===== src/rtl/iob_pfsm_loader.sv =====
// IOb write initiator that loads a programmable-FSM LUT image: SOFTRESET=1,
// then MEM_WORD_SELECT/MEMORY writes for every word of every entry, then SOFTRESET=0.
module iob_pfsm_loader #(
  parameter int DATA_W         = 32,
  parameter int ADDR_W         = 16,
  parameter int STATE_W        = 2,
  parameter int INPUT_W        = 1,
  parameter int OUTPUT_W       = 1,
  parameter int SOFTRESET_ADDR = 0,
  parameter int WORD_SEL_ADDR  = 4,
  parameter int MEMORY_ADDR    = 8
) (
  input  logic                          clk_i,
  input  logic                          arst_n_i,
  input  logic                          cke_i,
  input  logic                          start_i,
  output logic                          busy_o,
  output logic                          done_o,
  input  logic                          lut_valid_i,
  input  logic [STATE_W+OUTPUT_W-1:0]   lut_data_i,
  output logic                          lut_ready_o,
  output logic                          iob_valid_o,
  output logic [ADDR_W-1:0]             iob_addr_o,
  output logic [DATA_W-1:0]             iob_wdata_o,
  output logic [(DATA_W+7)/8-1:0]       iob_wstrb_o,
  input  logic                          iob_rvalid_i,
  input  logic [DATA_W-1:0]             iob_rdata_i,
  input  logic                          iob_ready_i
);

  localparam int LUT_DATA_W = STATE_W + OUTPUT_W;
  localparam int N_WORDS    = (LUT_DATA_W + DATA_W - 1) / DATA_W;
  localparam int ENTRY_W    = INPUT_W + STATE_W;
  localparam int WORD_W     = (N_WORDS > 1) ? $clog2(N_WORDS) : 1;
  localparam int N_BYTES    = (DATA_W + 7) / 8;
  localparam int ADDR_SHIFT = $clog2(N_BYTES);
  localparam int PAD_W      = N_WORDS * DATA_W;
  localparam logic [ENTRY_W-1:0] LAST_ENTRY = {ENTRY_W{1'b1}};
  localparam logic [WORD_W-1:0]  LAST_WORD  = WORD_W'(N_WORDS - 1);

  typedef enum logic [2:0] {
    S_IDLE = 3'd0,
    S_SRST = 3'd1,
    S_GET  = 3'd2,
    S_SEL  = 3'd3,
    S_MEM  = 3'd4,
    S_SREL = 3'd5
  } state_t;

  state_t                  state_r, state_s;
  logic [ENTRY_W-1:0]      entry_r, entry_s;
  logic [WORD_W-1:0]       word_r, word_s;
  logic [LUT_DATA_W-1:0]   lut_r, lut_s;
  logic                    accept_s, lut_take_s, done_s, busy_s, valid_s;
  logic [ADDR_W-1:0]       addr_s;
  logic [DATA_W-1:0]       wdata_s;
  logic [PAD_W-1:0]        padded_s;
  logic                    busy_r, done_r, valid_r;
  logic [ADDR_W-1:0]       addr_r;
  logic [DATA_W-1:0]       wdata_r;
  logic [N_BYTES-1:0]      wstrb_r;
  logic                    unused_s;

  assign unused_s    = ^{iob_rvalid_i, iob_rdata_i};
  assign accept_s    = valid_r & iob_ready_i & cke_i;
  assign lut_ready_o = lut_take_s & cke_i;

  // Next-state, counter and entry-capture logic
  always_comb begin
    state_s    = state_r;
    entry_s    = entry_r;
    word_s     = word_r;
    lut_s      = lut_r;
    done_s     = 1'b0;
    lut_take_s = 1'b0;
    case (state_r)
      S_IDLE: begin
        if (start_i) begin
          state_s = S_SRST;
          entry_s = '0;
          word_s  = '0;
        end else begin
          state_s = S_IDLE;
        end
      end
      S_SRST: begin
        if (accept_s) state_s = S_GET;
        else          state_s = S_SRST;
      end
      S_GET: begin
        lut_take_s = lut_valid_i;
        if (lut_valid_i) begin
          lut_s   = lut_data_i;
          word_s  = '0;
          state_s = S_SEL;
        end else begin
          state_s = S_GET;
        end
      end
      S_SEL: begin
        if (accept_s) state_s = S_MEM;
        else          state_s = S_SEL;
      end
      S_MEM: begin
        // Terminal checks happen before any increment so the entry counter never wraps
        if (!accept_s) begin
          state_s = S_MEM;
        end else if (word_r != LAST_WORD) begin
          word_s  = word_r + 1'b1;
          state_s = S_SEL;
        end else if (entry_r != LAST_ENTRY) begin
          entry_s = entry_r + 1'b1;
          state_s = S_GET;
        end else begin
          state_s = S_SREL;
        end
      end
      S_SREL: begin
        if (accept_s) begin
          state_s = S_IDLE;
          done_s  = 1'b1;
        end else begin
          state_s = S_SREL;
        end
      end
      default: state_s = S_IDLE;
    endcase
  end

  // Bus request decoded from the upcoming state so the outputs can be registered
  always_comb begin
    padded_s = PAD_W'(lut_s);
    valid_s  = 1'b0;
    addr_s   = '0;
    wdata_s  = '0;
    case (state_s)
      S_SRST: begin
        valid_s = 1'b1;
        addr_s  = ADDR_W'(SOFTRESET_ADDR);
        wdata_s = DATA_W'(1'b1);
      end
      S_SEL: begin
        valid_s = 1'b1;
        addr_s  = ADDR_W'(WORD_SEL_ADDR);
        wdata_s = DATA_W'(word_s);
      end
      S_MEM: begin
        valid_s = 1'b1;
        addr_s  = ADDR_W'(MEMORY_ADDR) + (ADDR_W'(entry_s) << ADDR_SHIFT);
        wdata_s = padded_s[int'(word_s)*DATA_W +: DATA_W];
      end
      S_SREL: begin
        valid_s = 1'b1;
        addr_s  = ADDR_W'(SOFTRESET_ADDR);
        wdata_s = '0;
      end
      default: valid_s = 1'b0;
    endcase
    busy_s = (state_s != S_IDLE) | done_s;
  end

  // State, counters and registered outputs; cke_i low freezes everything
  always_ff @(posedge clk_i or negedge arst_n_i) begin
    if (!arst_n_i) begin
      state_r <= S_IDLE;
      entry_r <= '0;
      word_r  <= '0;
      lut_r   <= '0;
      busy_r  <= 1'b0;
      done_r  <= 1'b0;
      valid_r <= 1'b0;
      addr_r  <= '0;
      wdata_r <= '0;
      wstrb_r <= '0;
    end else if (cke_i) begin
      state_r <= state_s;
      entry_r <= entry_s;
      word_r  <= word_s;
      lut_r   <= lut_s;
      busy_r  <= busy_s;
      done_r  <= done_s;
      valid_r <= valid_s;
      addr_r  <= addr_s;
      wdata_r <= wdata_s;
      wstrb_r <= valid_s ? {N_BYTES{1'b1}} : {N_BYTES{1'b0}};
    end
  end

  assign busy_o      = busy_r;
  assign done_o      = done_r;
  assign iob_valid_o = valid_r;
  assign iob_addr_o  = addr_r;
  assign iob_wdata_o = wdata_r;
  assign iob_wstrb_o = wstrb_r;

endmodule


===== config.mk =====
export PLATFORM = ihp-sg13g2
export DESIGN_NAME = iob_pfsm_loader
export DESIGN_NICKNAME = d
export VERILOG_FILES = /design/src/rtl/iob_pfsm_loader.sv
export SDC_FILE = /design/constraint.sdc
export NUM_CORES = 1
export LEC_CHECK = 0
export BUFFER_PORTS_ARGS = -buffer_cell sg13g2_buf_4
export CORE_MARGIN = 30
export CORE_UTILIZATION = 40
export DETAILED_ROUTE_END_ITERATION = 8
export GPL_TIMING_DRIVEN = 0
export PLACE_DENSITY_LB_ADDON = 0.05
export SYNTH_ARGS = -nofsm -noshare
export SYNTH_HDL_FRONTEND = slang
export SYNTH_SLANG_ARGS = --single-unit

===== constraint.sdc =====
create_clock -name clk_i -period 1.85 [get_ports clk_i]
set_clock_uncertainty 0.15 [all_clocks]
set_input_delay 0.2775 -clock clk_i [delete_from_list [all_inputs] [get_ports clk_i]]
set_output_delay 0.2775 -clock clk_i [all_outputs]
set_load 0.005 [all_outputs]

Yosys cells after proc, flatten, opt, wreduce, memory -nomap -nowiden:

Index checks and enable logic that the tools add are counted.
W data, S select, Z words.

* input port bits: 42
* bits in read-only memories: 0
* flip-flop bits (word level): 65
* memories: 0
* logic and storage cells: 59
* latch bits: 0
* RAM bits: 0
* output and inout port bits: 56

* add/sub/neg operators: 3
* multipliers: 0
* divide/modulo/power cells: 0
* bitwise logic cells: 4
* shift-type cells: 1
* magnitude comparators: 0
* eq/ne operators: 10
* mux-type cells: 28
* reductions and logical operators: 3

Operators by type and width (count)
* $pmux W32 S3: 1
* $mux W3: 11
* $shiftx A32 B7 Y32: 1
* $pmux W3 S6: 1
* $eq A3 B3 Y1 const B: 4
* $pmux W6 S2: 1
* $mux W1: 10
* $eq A3 B2 Y1 const B: 3
* $add A4 B5 Y6 const A: 1
* $eq A3 B1 Y1 const B: 2
* $pmux W3 S2: 1
* $mux W4: 1
* $reduce_or A4 Y1: 1
* $add A3 B1 Y3 const B: 1
* $and A1 B1 Y1: 3
* $logic_not A3 Y1: 1
* $ne A3 B3 Y1 const B: 1
* $pmux W1 S3: 1
* $reduce_bool A3 Y1: 1
* $mux W2: 1
* $add A1 B1 Y1 const B: 1
* $or A1 B1 Y1: 1

Longest topological paths before layout:

Gate-level depths: netlist of run 1.

* word-level depth: 9
* gate-level depth with buffers: 8
* depth with buffers taken out: 6

Worst setup path before layout of run 1:

Ideal clock, no wire load.

* path type: input to register
* start: in cke_i
* end: reg wdata_r[0], in the netlist iob_wdata_o[0]
* path buffers: 0
* setup slack: 473 ps
* arrival time: 1105 ps
* stages on the path: 6
* data required time: 1578 ps
* setup time: 122 ps
* path through: nand3_1 > nor4_2 > a221oi_1 > and2_1 > or4_1 > nand3_1

* cells in the longest elaborated chain, start to end: 5
* elaborated cells between the ends (all ways): 13
* classes of those cells: eq/ne: 3; shift: 1; mux: 8; bitwise: 1

Ends and longest elaborated chain
* from (decl): line 15 `input logic cke_i,`
* $and A1 B1 Y1: line 65 `assign accept_s = valid_r & iob_ready_i & cke_i;`
* $mux W1, or another cell as far along: line 106 `if (!accept_s) begin`
* $pmux W1 S3 or $pmux W3 S6 (tied branches): line 76 `case (state_r)`
* $shiftx A32 B7 Y32, or another cell as far along: line 150 `wdata_s = padded_s[int'(word_s)*DATA_W +: DATA_W];`
* $pmux W32 S3: line 136 `case (state_s)`
* to (signal assigned): line 184 `wdata_r <= wdata_s;`
* to (decl): line 60 `logic [DATA_W-1:0] wdata_r;`

Several ways; a longest one is shown, not always the timed one.
A chain may end at the register's enable or synchronous reset.

Final worst setup path of run 1:

* start: reg state_r[1]
* end: out lut_ready_o

* cells in the longest elaborated chain, start to end: 3

Ends and longest elaborated chain
* from (decl): line 50 `state_t state_r, state_s;`
* from (signal assigned): line 176 `state_r <= state_s;`
* $eq A3 B2 Y1: line 76
* $mux W1: line 76
* $and A1 B1 Y1: line 66 `assign lut_ready_o = lut_take_s & cke_i;`
* to (decl): line 21 `output logic lut_ready_o,`

No other way between the ends.

==> impl_results.md, run 1 <==
- Leakage power: approximately 180 nW
- Final period utilization: 91.8%
- First-pass GRT wire length: 9010 microns
- Mapped Cells: 183
- Clk root buf: buf_4
- Clock sink count: 20
- I/O pin total: 98
- Via count: 1239
- Ant diodes: 0
- Gpl congestion: 0.565
- CTS Buf Count: 5
- Clock slew seen by the registers of the worst setup and hold paths: 40 ps
- Max cap viols: 0
- Fillers: 354
- Post-Syn Area: 2450 sq um
- Vias per cell: 4.78
- Initial antenna violation count: 0
- Setup TNS: 0 ps
- Worst hold path type: input port to flop
- Fin Hold WS: roughly 130 ps
- Min Tclk post-route: 1700 ps
- Register area share after synthesis: between 40% and 50%
- Final Hold Vio Count: 0
- DP Area: 3130 sq um
- First-pass iteration count of the detailed router: 4
- Core box area: 5880 sq um
- DRC violations left: 0
- PD cells: 494 nW/um^2
- # nets final: 303
- Die ar.: about 19000 sq um
- CTS tree: built
- Total grt overflow: 0
- # H-tree levels: 2
- Seq cells post-synth: 20
- Arrival time worst endpoint: 1270 ps
- Mean Syn Cell Area: 13.4 sq um
- Die span in x: 138 microns
- Crit path max fanout: 6
- Max-fanout violation count: 0
- Count of input and output buffers: 23
- Final Max Tran Viols: 0
- Seq. cell area: 980 sq um
- Status: completed
- Wire per inst: 23.7 microns
- Fin area: about 3200 sq um
- WP data required: 1420 ps
- Maximum VDD drop: 3.32 mV
- RSZ-0062 raised after global routing: false
- Syn. warnings: 1
- Area delta synth->final: 30.9%
- Multi-input logic area: 1040 sq um
- Share of layout cells above drive strength 1: about 13%
- Critical path type: flop to primary output
- Starting DRT DRC Count: 118
- Worst-Skew Late Latency: 190 ps
- Clock Tree Buf Depth: 2
- Postcts setup bufs: 0
- Fmax: 589 MHz
- Initial core utilization: roughly two fifths
- Largest net degree at the start of global routing: 9
- Post-DP HPWL: 5150 microns
- # setup viols final: 0
- Critical path endpoint category: primary output
- Post-layout util: 54.4%
- Post-route ant nets: 0
- Synth cell types: 26
- Post-cts hold buffer count: 0
- Crit path launch type: flop
- Final wirelength: ~6100 microns
- Vias in the first global route: between 1000 and 1500
- Taps Inserted: 0
- Worst-Margin Slew: 256 ps
- Slew headroom: around 90%
- Gr usage total: 4.34%
- Die outline height: approximately 140 microns
- FP Rows: 20
- Synth Flop Type: dfrbpq_1
- # resized after CTS: 0
critical path, stage by stage (launching register included):
cell      delay (ps)
dfrbpq_1         240
nor2b_1          240
and3_1           170
buf_2            110
nand2_1          160
inv_1             60
buf_4             90
per-layer routing:
metal	wire length [microns]	vias up	global-route usage [%]
Metal5	0	-	0
Metal4	86	0	0
Metal3	3220	21	8.24
Metal2	2830	525	9.16
Metal1	-	693	-
cell usage after synthesis, types with 2 or more instances:
| cell type | number | area share [%] |
|---|---|---|
| nor2_1 | 8 | 2.4 |
| or2_1 | 2 | 0.74 |
| nand4_1 | 3 | 1.3 |
| dfrbpq_1 | 20 | 40 |
| and2_1 | 5 | 1.9 |
| a21oi_1 | 15 | 5.6 |
| a22oi_1 | 4 | 1.8 |
| nand2_1 | 21 | 6.2 |
| and3_1 | 3 | 1.6 |
| nor2b_1 | 8 | 3.0 |
| mux2_1 | 9 | 6.7 |
| o21ai_1 | 10 | 3.7 |
| nand3b_1 | 3 | 1.6 |
| buf_1 | 47 | 14 |
| nand2b_1 | 2 | 0.74 |
| buf_2 | 4 | 1.5 |
| nand3_1 | 4 | 1.5 |
| inv_1 | 7 | 1.6 |
final cells by class:
cell class / instances / area share (%)
multi-input combinational: 104 / 32.6
sequential: 20 / 30.6
timing repair buffer: 31 / 12.2
buffer: 51 / 11.8
tie: 41 / 9.30
clock buffer: 5 / 2.27
inverter: 7 / 1.19
cell families after synthesis:
| family | after synthesis | share of synthesized area [%] |
|---|---|---|
| simple gates | 63 | 23.2 |
| buf+inv | 58 | 17.0 |
| compound gates | 31 | 12.2 |
| flops | 20 | 40.1 |
| mux | 9 | 6.68 |
| xor+xnor | 1 | 0.594 |
| other cells | 1 | 0.297 |
power by group:
| group | switching [mW] | total (mW) | internal [mW] |
|---|---|---|---|
| logic | 0.283 | 0.575 | 0.292 |
| clock network | 0.106 | 0.206 | 0.0996 |
| registers | 0.0541 | 0.800 | 0.746 |
worst paths after layout:
path | startpoint | cells past startpoint | end | slack (ps)
max | state_r[1] | 6 | lut_ready_o | 150
min | lut_data_i[0] | 2 | lut_r[0] | 130
max reg2reg | iob_wstrb_o[2] | 7 | iob_wdata_o[0] | 180
min reg2reg | iob_addr_o[5] | 2 | iob_addr_o[5] | 150
max in group asynchronous | arst_n_i | 3 | iob_wdata_o[1] | 970
min in group asynchronous | arst_n_i | 2 | iob_wstrb_o[2] | 360
sequential cells by signal, indices dropped and copies added (netlist names):
signal / flops
iob_addr_o: 4
entry_r: 3
iob_wdata_o: 3
lut_r: 3
state_r: 3
busy_o: 1
done_o: 1
iob_wstrb_o: 1
word_r: 1
metrics by stage:
step | cells | total power, mW | setup WS, ps
final | 259 | 1.58 | 152
after global routing | 259 | 1.67 | 19.0
after CTS | 259 | 1.58 | 146
after detailed placement | 254 | 1.38 | 193
after global placement | 246 | 1.37 | 140
after floorplan | 223 | 1.14 | 473
layout by cell type (no fill, tap or decap), types with 8 or more instances in the layout:
cell | Yosys | final
nand2_1 | 21 | 21
tielo | 1 | 41
mux2_1 | 9 | 9
o21ai_1 | 10 | 10
nor2b_1 | 8 | 8
buf_1 | 47 | 55
a21oi_1 | 15 | 15
nor2_1 | 8 | 8
buf_4 | 0 | 28
dfrbpq_1 | 20 | 20
(Power assumes the default switching activity.)
==> run 2, diff against run 1 <==
--- a/config.mk
+++ b/config.mk
@@ -6,6 +6,7 @@
 export NUM_CORES = 1
 export LEC_CHECK = 0
 export BUFFER_PORTS_ARGS = -buffer_cell sg13g2_buf_4
+export CORE_ASPECT_RATIO = 0.75
 export CORE_MARGIN = 30
 export CORE_UTILIZATION = 40
 export DETAILED_ROUTE_END_ITERATION = 8
==> run 2 against run 1 <==
Register-to-register slack about the same. Worst hold slack got worse by 6.3 ps. Worst setup slack better by 14 ps. Wire length is 0.28% lower. Largest cell class unchanged.
==> impl_results.md, run 2 (synthesis gave the netlist of run 1 again) <==
- Clk root buf: buf_4
- Max-fanout violation count: 0
- CP peak stage delay: 240 ps
- Wire per inst: 23.7 microns
- Worst hold path type: input port to flop
- Arrival time worst endpoint: 1260 ps
- Total grt overflow: 0
- Worst-Skew Late Latency: 190 ps
- Post-route ant nets: 0
- Clock share of power: around 13%
- CTS tree: built
- # nets final: roughly 300
- Core box area: between 5000 and 6000 sq um
- CP max stage cell: dfrbpq_1
- Max cap viols: 0
- Die span in x: 150 microns
- Metal4 WL: between 15 and 20 microns
- # resized after CTS: 0
- RSZ-0062 raised after global routing: false
- Internal power component: between 1 and 1.5 mW
- Initial core utilization: a little over two fifths
- Gr usage total: 4.34%
- # setup viols final: 0
- Slew headroom: 89.9%
- I/O pin total: 98
- Maximum VDD drop: 3.37 mV
- Combinational share of power: 36.5%
- Post-DP HPWL: 5210 microns
- Most frequent cells in the layout: buf_1 (55), tielo (41), buf_4 (28)
- Buf/Inv on CP: 3
- Crit path launch type: flop
- Net Sw Frac: 27.7%
- Postcts setup bufs: 0
- Largest net degree at the start of global routing: 9
- Ant diodes: 0
- Critical Path, Cell by Cell: nor2b_1 -> and3_1 -> buf_2 -> nand2_1 -> inv_1 -> buf_4
- Min Tclk post-route: roughly 1700 ps
- Final Non-Filler Cells: 259
- Leakage power: between 150 and 200 nW
- # H-tree levels: 2
- Status: completed
- Post-cts hold buffer count: 0
- Placed cell count: 254
- Share of layout cells above drive strength 1: 12.7%
- Taps Inserted: 0
- First-pass GRT wire length: 8650 microns
- CTS Buf Count: 5
- Overall power: between 1.5 and 2 mW
- FP Rows: 17
- WP data required: between 1000 and 1500 ps
- Via count: 1223
- Final Hold Vio Count: 0
- Die ar.: 19200 sq um
- Gpl congestion: 0.554
- Critical path endpoint category: primary output
- Largest register FFs: 4
- Clock slew seen by the registers of the worst setup and hold paths: around 40 ps
- Starting DRT DRC Count: 56
- Area delta synth->final: 30.9%
- Metal2 wire length: 2840 microns
- Die outline height: 128 microns
- Crit path max fanout: 6
- Initial antenna violation count: 0
- Setup TNS: 0 ps
- Clock sink count: 20
- First-pass iteration count of the detailed router: 4
- Metal3 wire length: 3270 microns
- Clock Tree Buf Depth: 2
- DRC violations left: 0
- Fmax: 594 MHz
- Final Max Tran Viols: 0
- Count of input and output buffers: 23
- Worst path top cell family by delay: simple AND/OR/NAND/NOR gates
- Vias in the first global route: between 1000 and 1500
- Most common cell after layout, fill and taps aside: buf_1
- Reg power frac: between 50% and 60%
- Worst-Margin Slew: approximately 250 ps
- Final wirelength: around 6100 microns
- NetSw: 0.436 mW
- Final period utilization: 91.0%
- PD cells: 492 nW/um^2
- Critical path type: flop to primary output
- Vias per cell: 4.72
## run 2: cell counts in the layout (fill, tap and decap cells not counted)
No cell type changed its count.
## run 2: worst register-to-register path: stages (launching register included)
cell and delay, ps:
dfrbpq_1 190, buf_1 130, nand3_1 250, nor4_2 250, a221oi_1 170, and2_1 150
or4_1 210, nand3_1 50
## run 2: worst paths after layout
check,startpoint,end,slack [ps],depth (start not counted)
worst max-delay path,state_r[1],lut_ready_o,170,6
worst min-delay path,lut_data_i[0],lut_r[0],130,2
worst max register to register,iob_wstrb_o[2],iob_wdata_o[0],180,7
worst min register to register,iob_addr_o[5],iob_addr_o[5],140,2
max in group asynchronous,arst_n_i,iob_addr_o[3],930,3
min in group asynchronous,arst_n_i,word_r,300,2
## run 2: cell type report
type | instances | area [sq um]
multi-input combinational | 104 | 1040
tie | 41 | 298
timing repair buffer | 31 | 392
sequential | 20 | 980
inverter | 7 | 38.1
buffer | 51 | 377
clock buffer | 5 | 72.6
fill | 346 | 2570
## run 2: layer usage
metal / vias to the layer above / track usage [%] / part of all wire, %
Metal2: 524 / 8.96 / 46
Metal5: - / 0 / 0
Metal1: 695 / - / -
Metal3: 4 / 8.39 / 53
Metal4: 0 / 0 / 0.28
## run 2: power groups by stage
stage          sequential, mW  combinational [mW]  clock [mW]
2_1_floorplan           0.804               0.341           0
3_3_place_gp            0.819               0.547           0
3_5_place_dp            0.808               0.566           0
4_1_cts                 0.802               0.570       0.201
5_1_grt                 0.812               0.643       0.214
6_report                0.803               0.575       0.196
## run 2: stage by stage
stage / cell area (sq um) / hold slack (ps) / utilization (%) / setup WS (ps)
after detailed placement: 3130 / 134 / 54.2 / 185
after CTS: 3200 / 124 / 55.5 / 171
after floorplan: 2740 / 125 / - / 473
final: 3200 / 129 / 55.5 / 166
after global routing: 3200 / 116 / 55.5 / 56.3
after global placement: 3070 / 133 / 53.2 / 139
==> run 3, diff against run 2 <==
--- a/config.mk
+++ b/config.mk
@@ -5,7 +5,9 @@
 export SDC_FILE = /design/constraint.sdc
 export NUM_CORES = 1
 export LEC_CHECK = 0
+export ABC_AREA = 1
 export BUFFER_PORTS_ARGS = -buffer_cell sg13g2_buf_4
+export CAP_MARGIN = 20
 export CORE_ASPECT_RATIO = 0.75
 export CORE_MARGIN = 30
 export CORE_UTILIZATION = 40
==> run 3 against run 2 <==
First-iteration DRC count up 43%. Utilization down 0.53 points. Largest power group unchanged. Register-to-register slack better by 150 ps. Worst setup slack better by 86 ps. Synthesized cell count up 9.3%.
==> impl_results.md, run 3 <==
- Critical path type: flop to primary output
- Seq. cell area: 980 sq um
- Final Max Tran Viols: 0
- Fmax: 626 MHz
- Fin area: 3170 sq um
- Total grt overflow: 0
- Mean Syn Cell Area: 12.2 sq um
- Fin Hold WS: between 100 and 150 ps
- Final Hold Vio Count: 0
- CTS tree: built
- Critical path endpoint category: primary output
- Die ar.: 19200 sq um
- Clock Tree Buf Depth: 2
- Maximum VDD drop: about 4.4 mV
- Post-route ant nets: 0
- Synth Flop Type: dfrbpq_1
- Dpl ws: 332 ps
- Min Tclk post-route: 1600 ps
- Gr usage total: 4.30%
- Clk root buf: buf_4
- Final wirelength: between 6000 and 7000 microns
- RSZ-0062 raised after global routing: false
- Final period utilization: between 80% and 90%
- Worst hold path type: input port to flop
- Syn. warnings: 1
- WP data required: 1420 ps
- # H-tree levels: 2
- Top-count cell post-synth: buf_1
- Max cap viols: 0
- Fillers: 381
- Post-cts hold buffer count: 0
- Core box area: around 5800 sq um
- Seq cells post-synth: 20
- Vias per cell: between 4 and 5
- Synth top area cells: dfrbpq_1 (40%), buf_1 (14%), nand2_1 (12%)
- Multi-input logic area: 985 sq um
- PD cells: 508 nW/um^2
- Largest register FFs: 4
- Setup slack after layout: 253 ps
- Clock slew seen by the registers of the worst setup and hold paths: 40 ps
- Area delta synth->final: 29.7%
- Wire per inst: 22.2 microns
- Largest net degree at the start of global routing: 9
- First-pass iteration count of the detailed router: 4
- Via count: 1240
- CTS Buf Count: 5
- Final Non-Filler Cells: between 200 and 300
- DP Area: 3100 sq um
- Setup TNS: 0 ps
- I/O pin total: 98
- # resized after CTS: 0
- # nets final: roughly 320
- FP Rows: 17
- Synth cell types: 23
- Post-Syn Area: 2440 sq um
- Leakage power: approximately 170 nW
- Initial antenna violation count: 0
- Most frequent cells in the layout: buf_1 (53), tielo (41), nand2_1 (40)
- Max-fanout violation count: 0
- First-pass GRT wire length: between 8000 and 9000 microns
- Post-layout util: roughly 55%
- Mapped Cells: 200
- Initial core utilization: roughly 42%
- Ant diodes: 0
- Crit path launch type: flop
- Die outline height: 128 microns
- Placed cell count: 268
- Vias in the first global route: ~1300
- Register area share after synthesis: 40.1%
- Clock sink count: 20
- Share of layout cells above drive strength 1: 13.6%
- Most common cell after layout, fill and taps aside: buf_1
- Starting DRT DRC Count: 80
- # setup viols final: 0
- Overall power: approximately 1.6 mW
- Leading area contributor after synthesis: dfrbpq_1
- Worst-Margin Slew: around 250 ps
- Taps Inserted: 0
- Crit path max fanout: 8
- Top cells by count, synth: buf_1 (47), nand2_1 (40), dfrbpq_1 (20)
- Postcts setup bufs: 0
- Synth top area share: 40.1%
- Arrival time worst endpoint: 1170 ps
- Die span in x: about 150 microns
- DRC violations left: 0
- Slew headroom: 90.1%
- Post-DP HPWL: 5190 microns
- Gpl congestion: roughly 0.53
- Worst-Skew Late Latency: approximately 190 ps
- Status: completed
- Count of input and output buffers: 22
==> run 3: worst paths after layout <==
kind / slack [ps] / from / depth (start not counted) / endpoint
max in group asynchronous: 940 / arst_n_i / 3 / iob_wdata_o[1]
worst max register to register: 330 / state_r[1] / 10 / iob_addr_o[5]
worst max-delay path: 250 / state_r[1] / 6 / lut_ready_o
min in group asynchronous: 290 / arst_n_i / 2 / lut_r[1]
worst min-delay path: 140 / lut_data_i[0] / 2 / lut_r[0]
worst min register to register: 150 / iob_wdata_o[2] / 2 / iob_wdata_o[2]
==> run 3: power by group <==
part | internal [mW] | total (mW) | switching (mW)
clock network | 0.0994 | 0.197 | 0.0977
registers | 0.764 | 0.826 | 0.0620
logic | 0.273 | 0.588 | 0.314
==> run 3: cells by family after synthesis <==
kind of cell / count (synthesis) / synth area share (%)
flops: 20 / 40.1
compound gates: 28 / 10.7
simple gates: 84 / 28.1
other cells: 1 / 0.297
mux: 2 / 1.48
buf+inv: 65 / 19.3
==> run 3: final cells by class <==
type	instances	area share, %
multi-input cells	114	31.1
tie cells	41	9.39
inverters	16	2.92
clock buffers	5	2.29
plain buffers	49	12.0
flip-flops and latches	20	30.9
repair buffers	28	11.4
==> run 3: layer usage <==
metal | GRT usage, % | wire, microns | vias up
Metal2 | 9.76 | 3120 | 503
Metal4 | 0 | 60 | 0
Metal3 | 7.66 | 2870 | 18
Metal5 | 0 | 0 | -
Metal1 | - | - | 719
==> run 3: worst max-delay path, stage by stage (launching register included) <==
cell      delay, ps
dfrbpq_1        210
inv_1            90
nor3_1          170
nand2_2         110
buf_1           170
nor2_1          120
buf_4           120
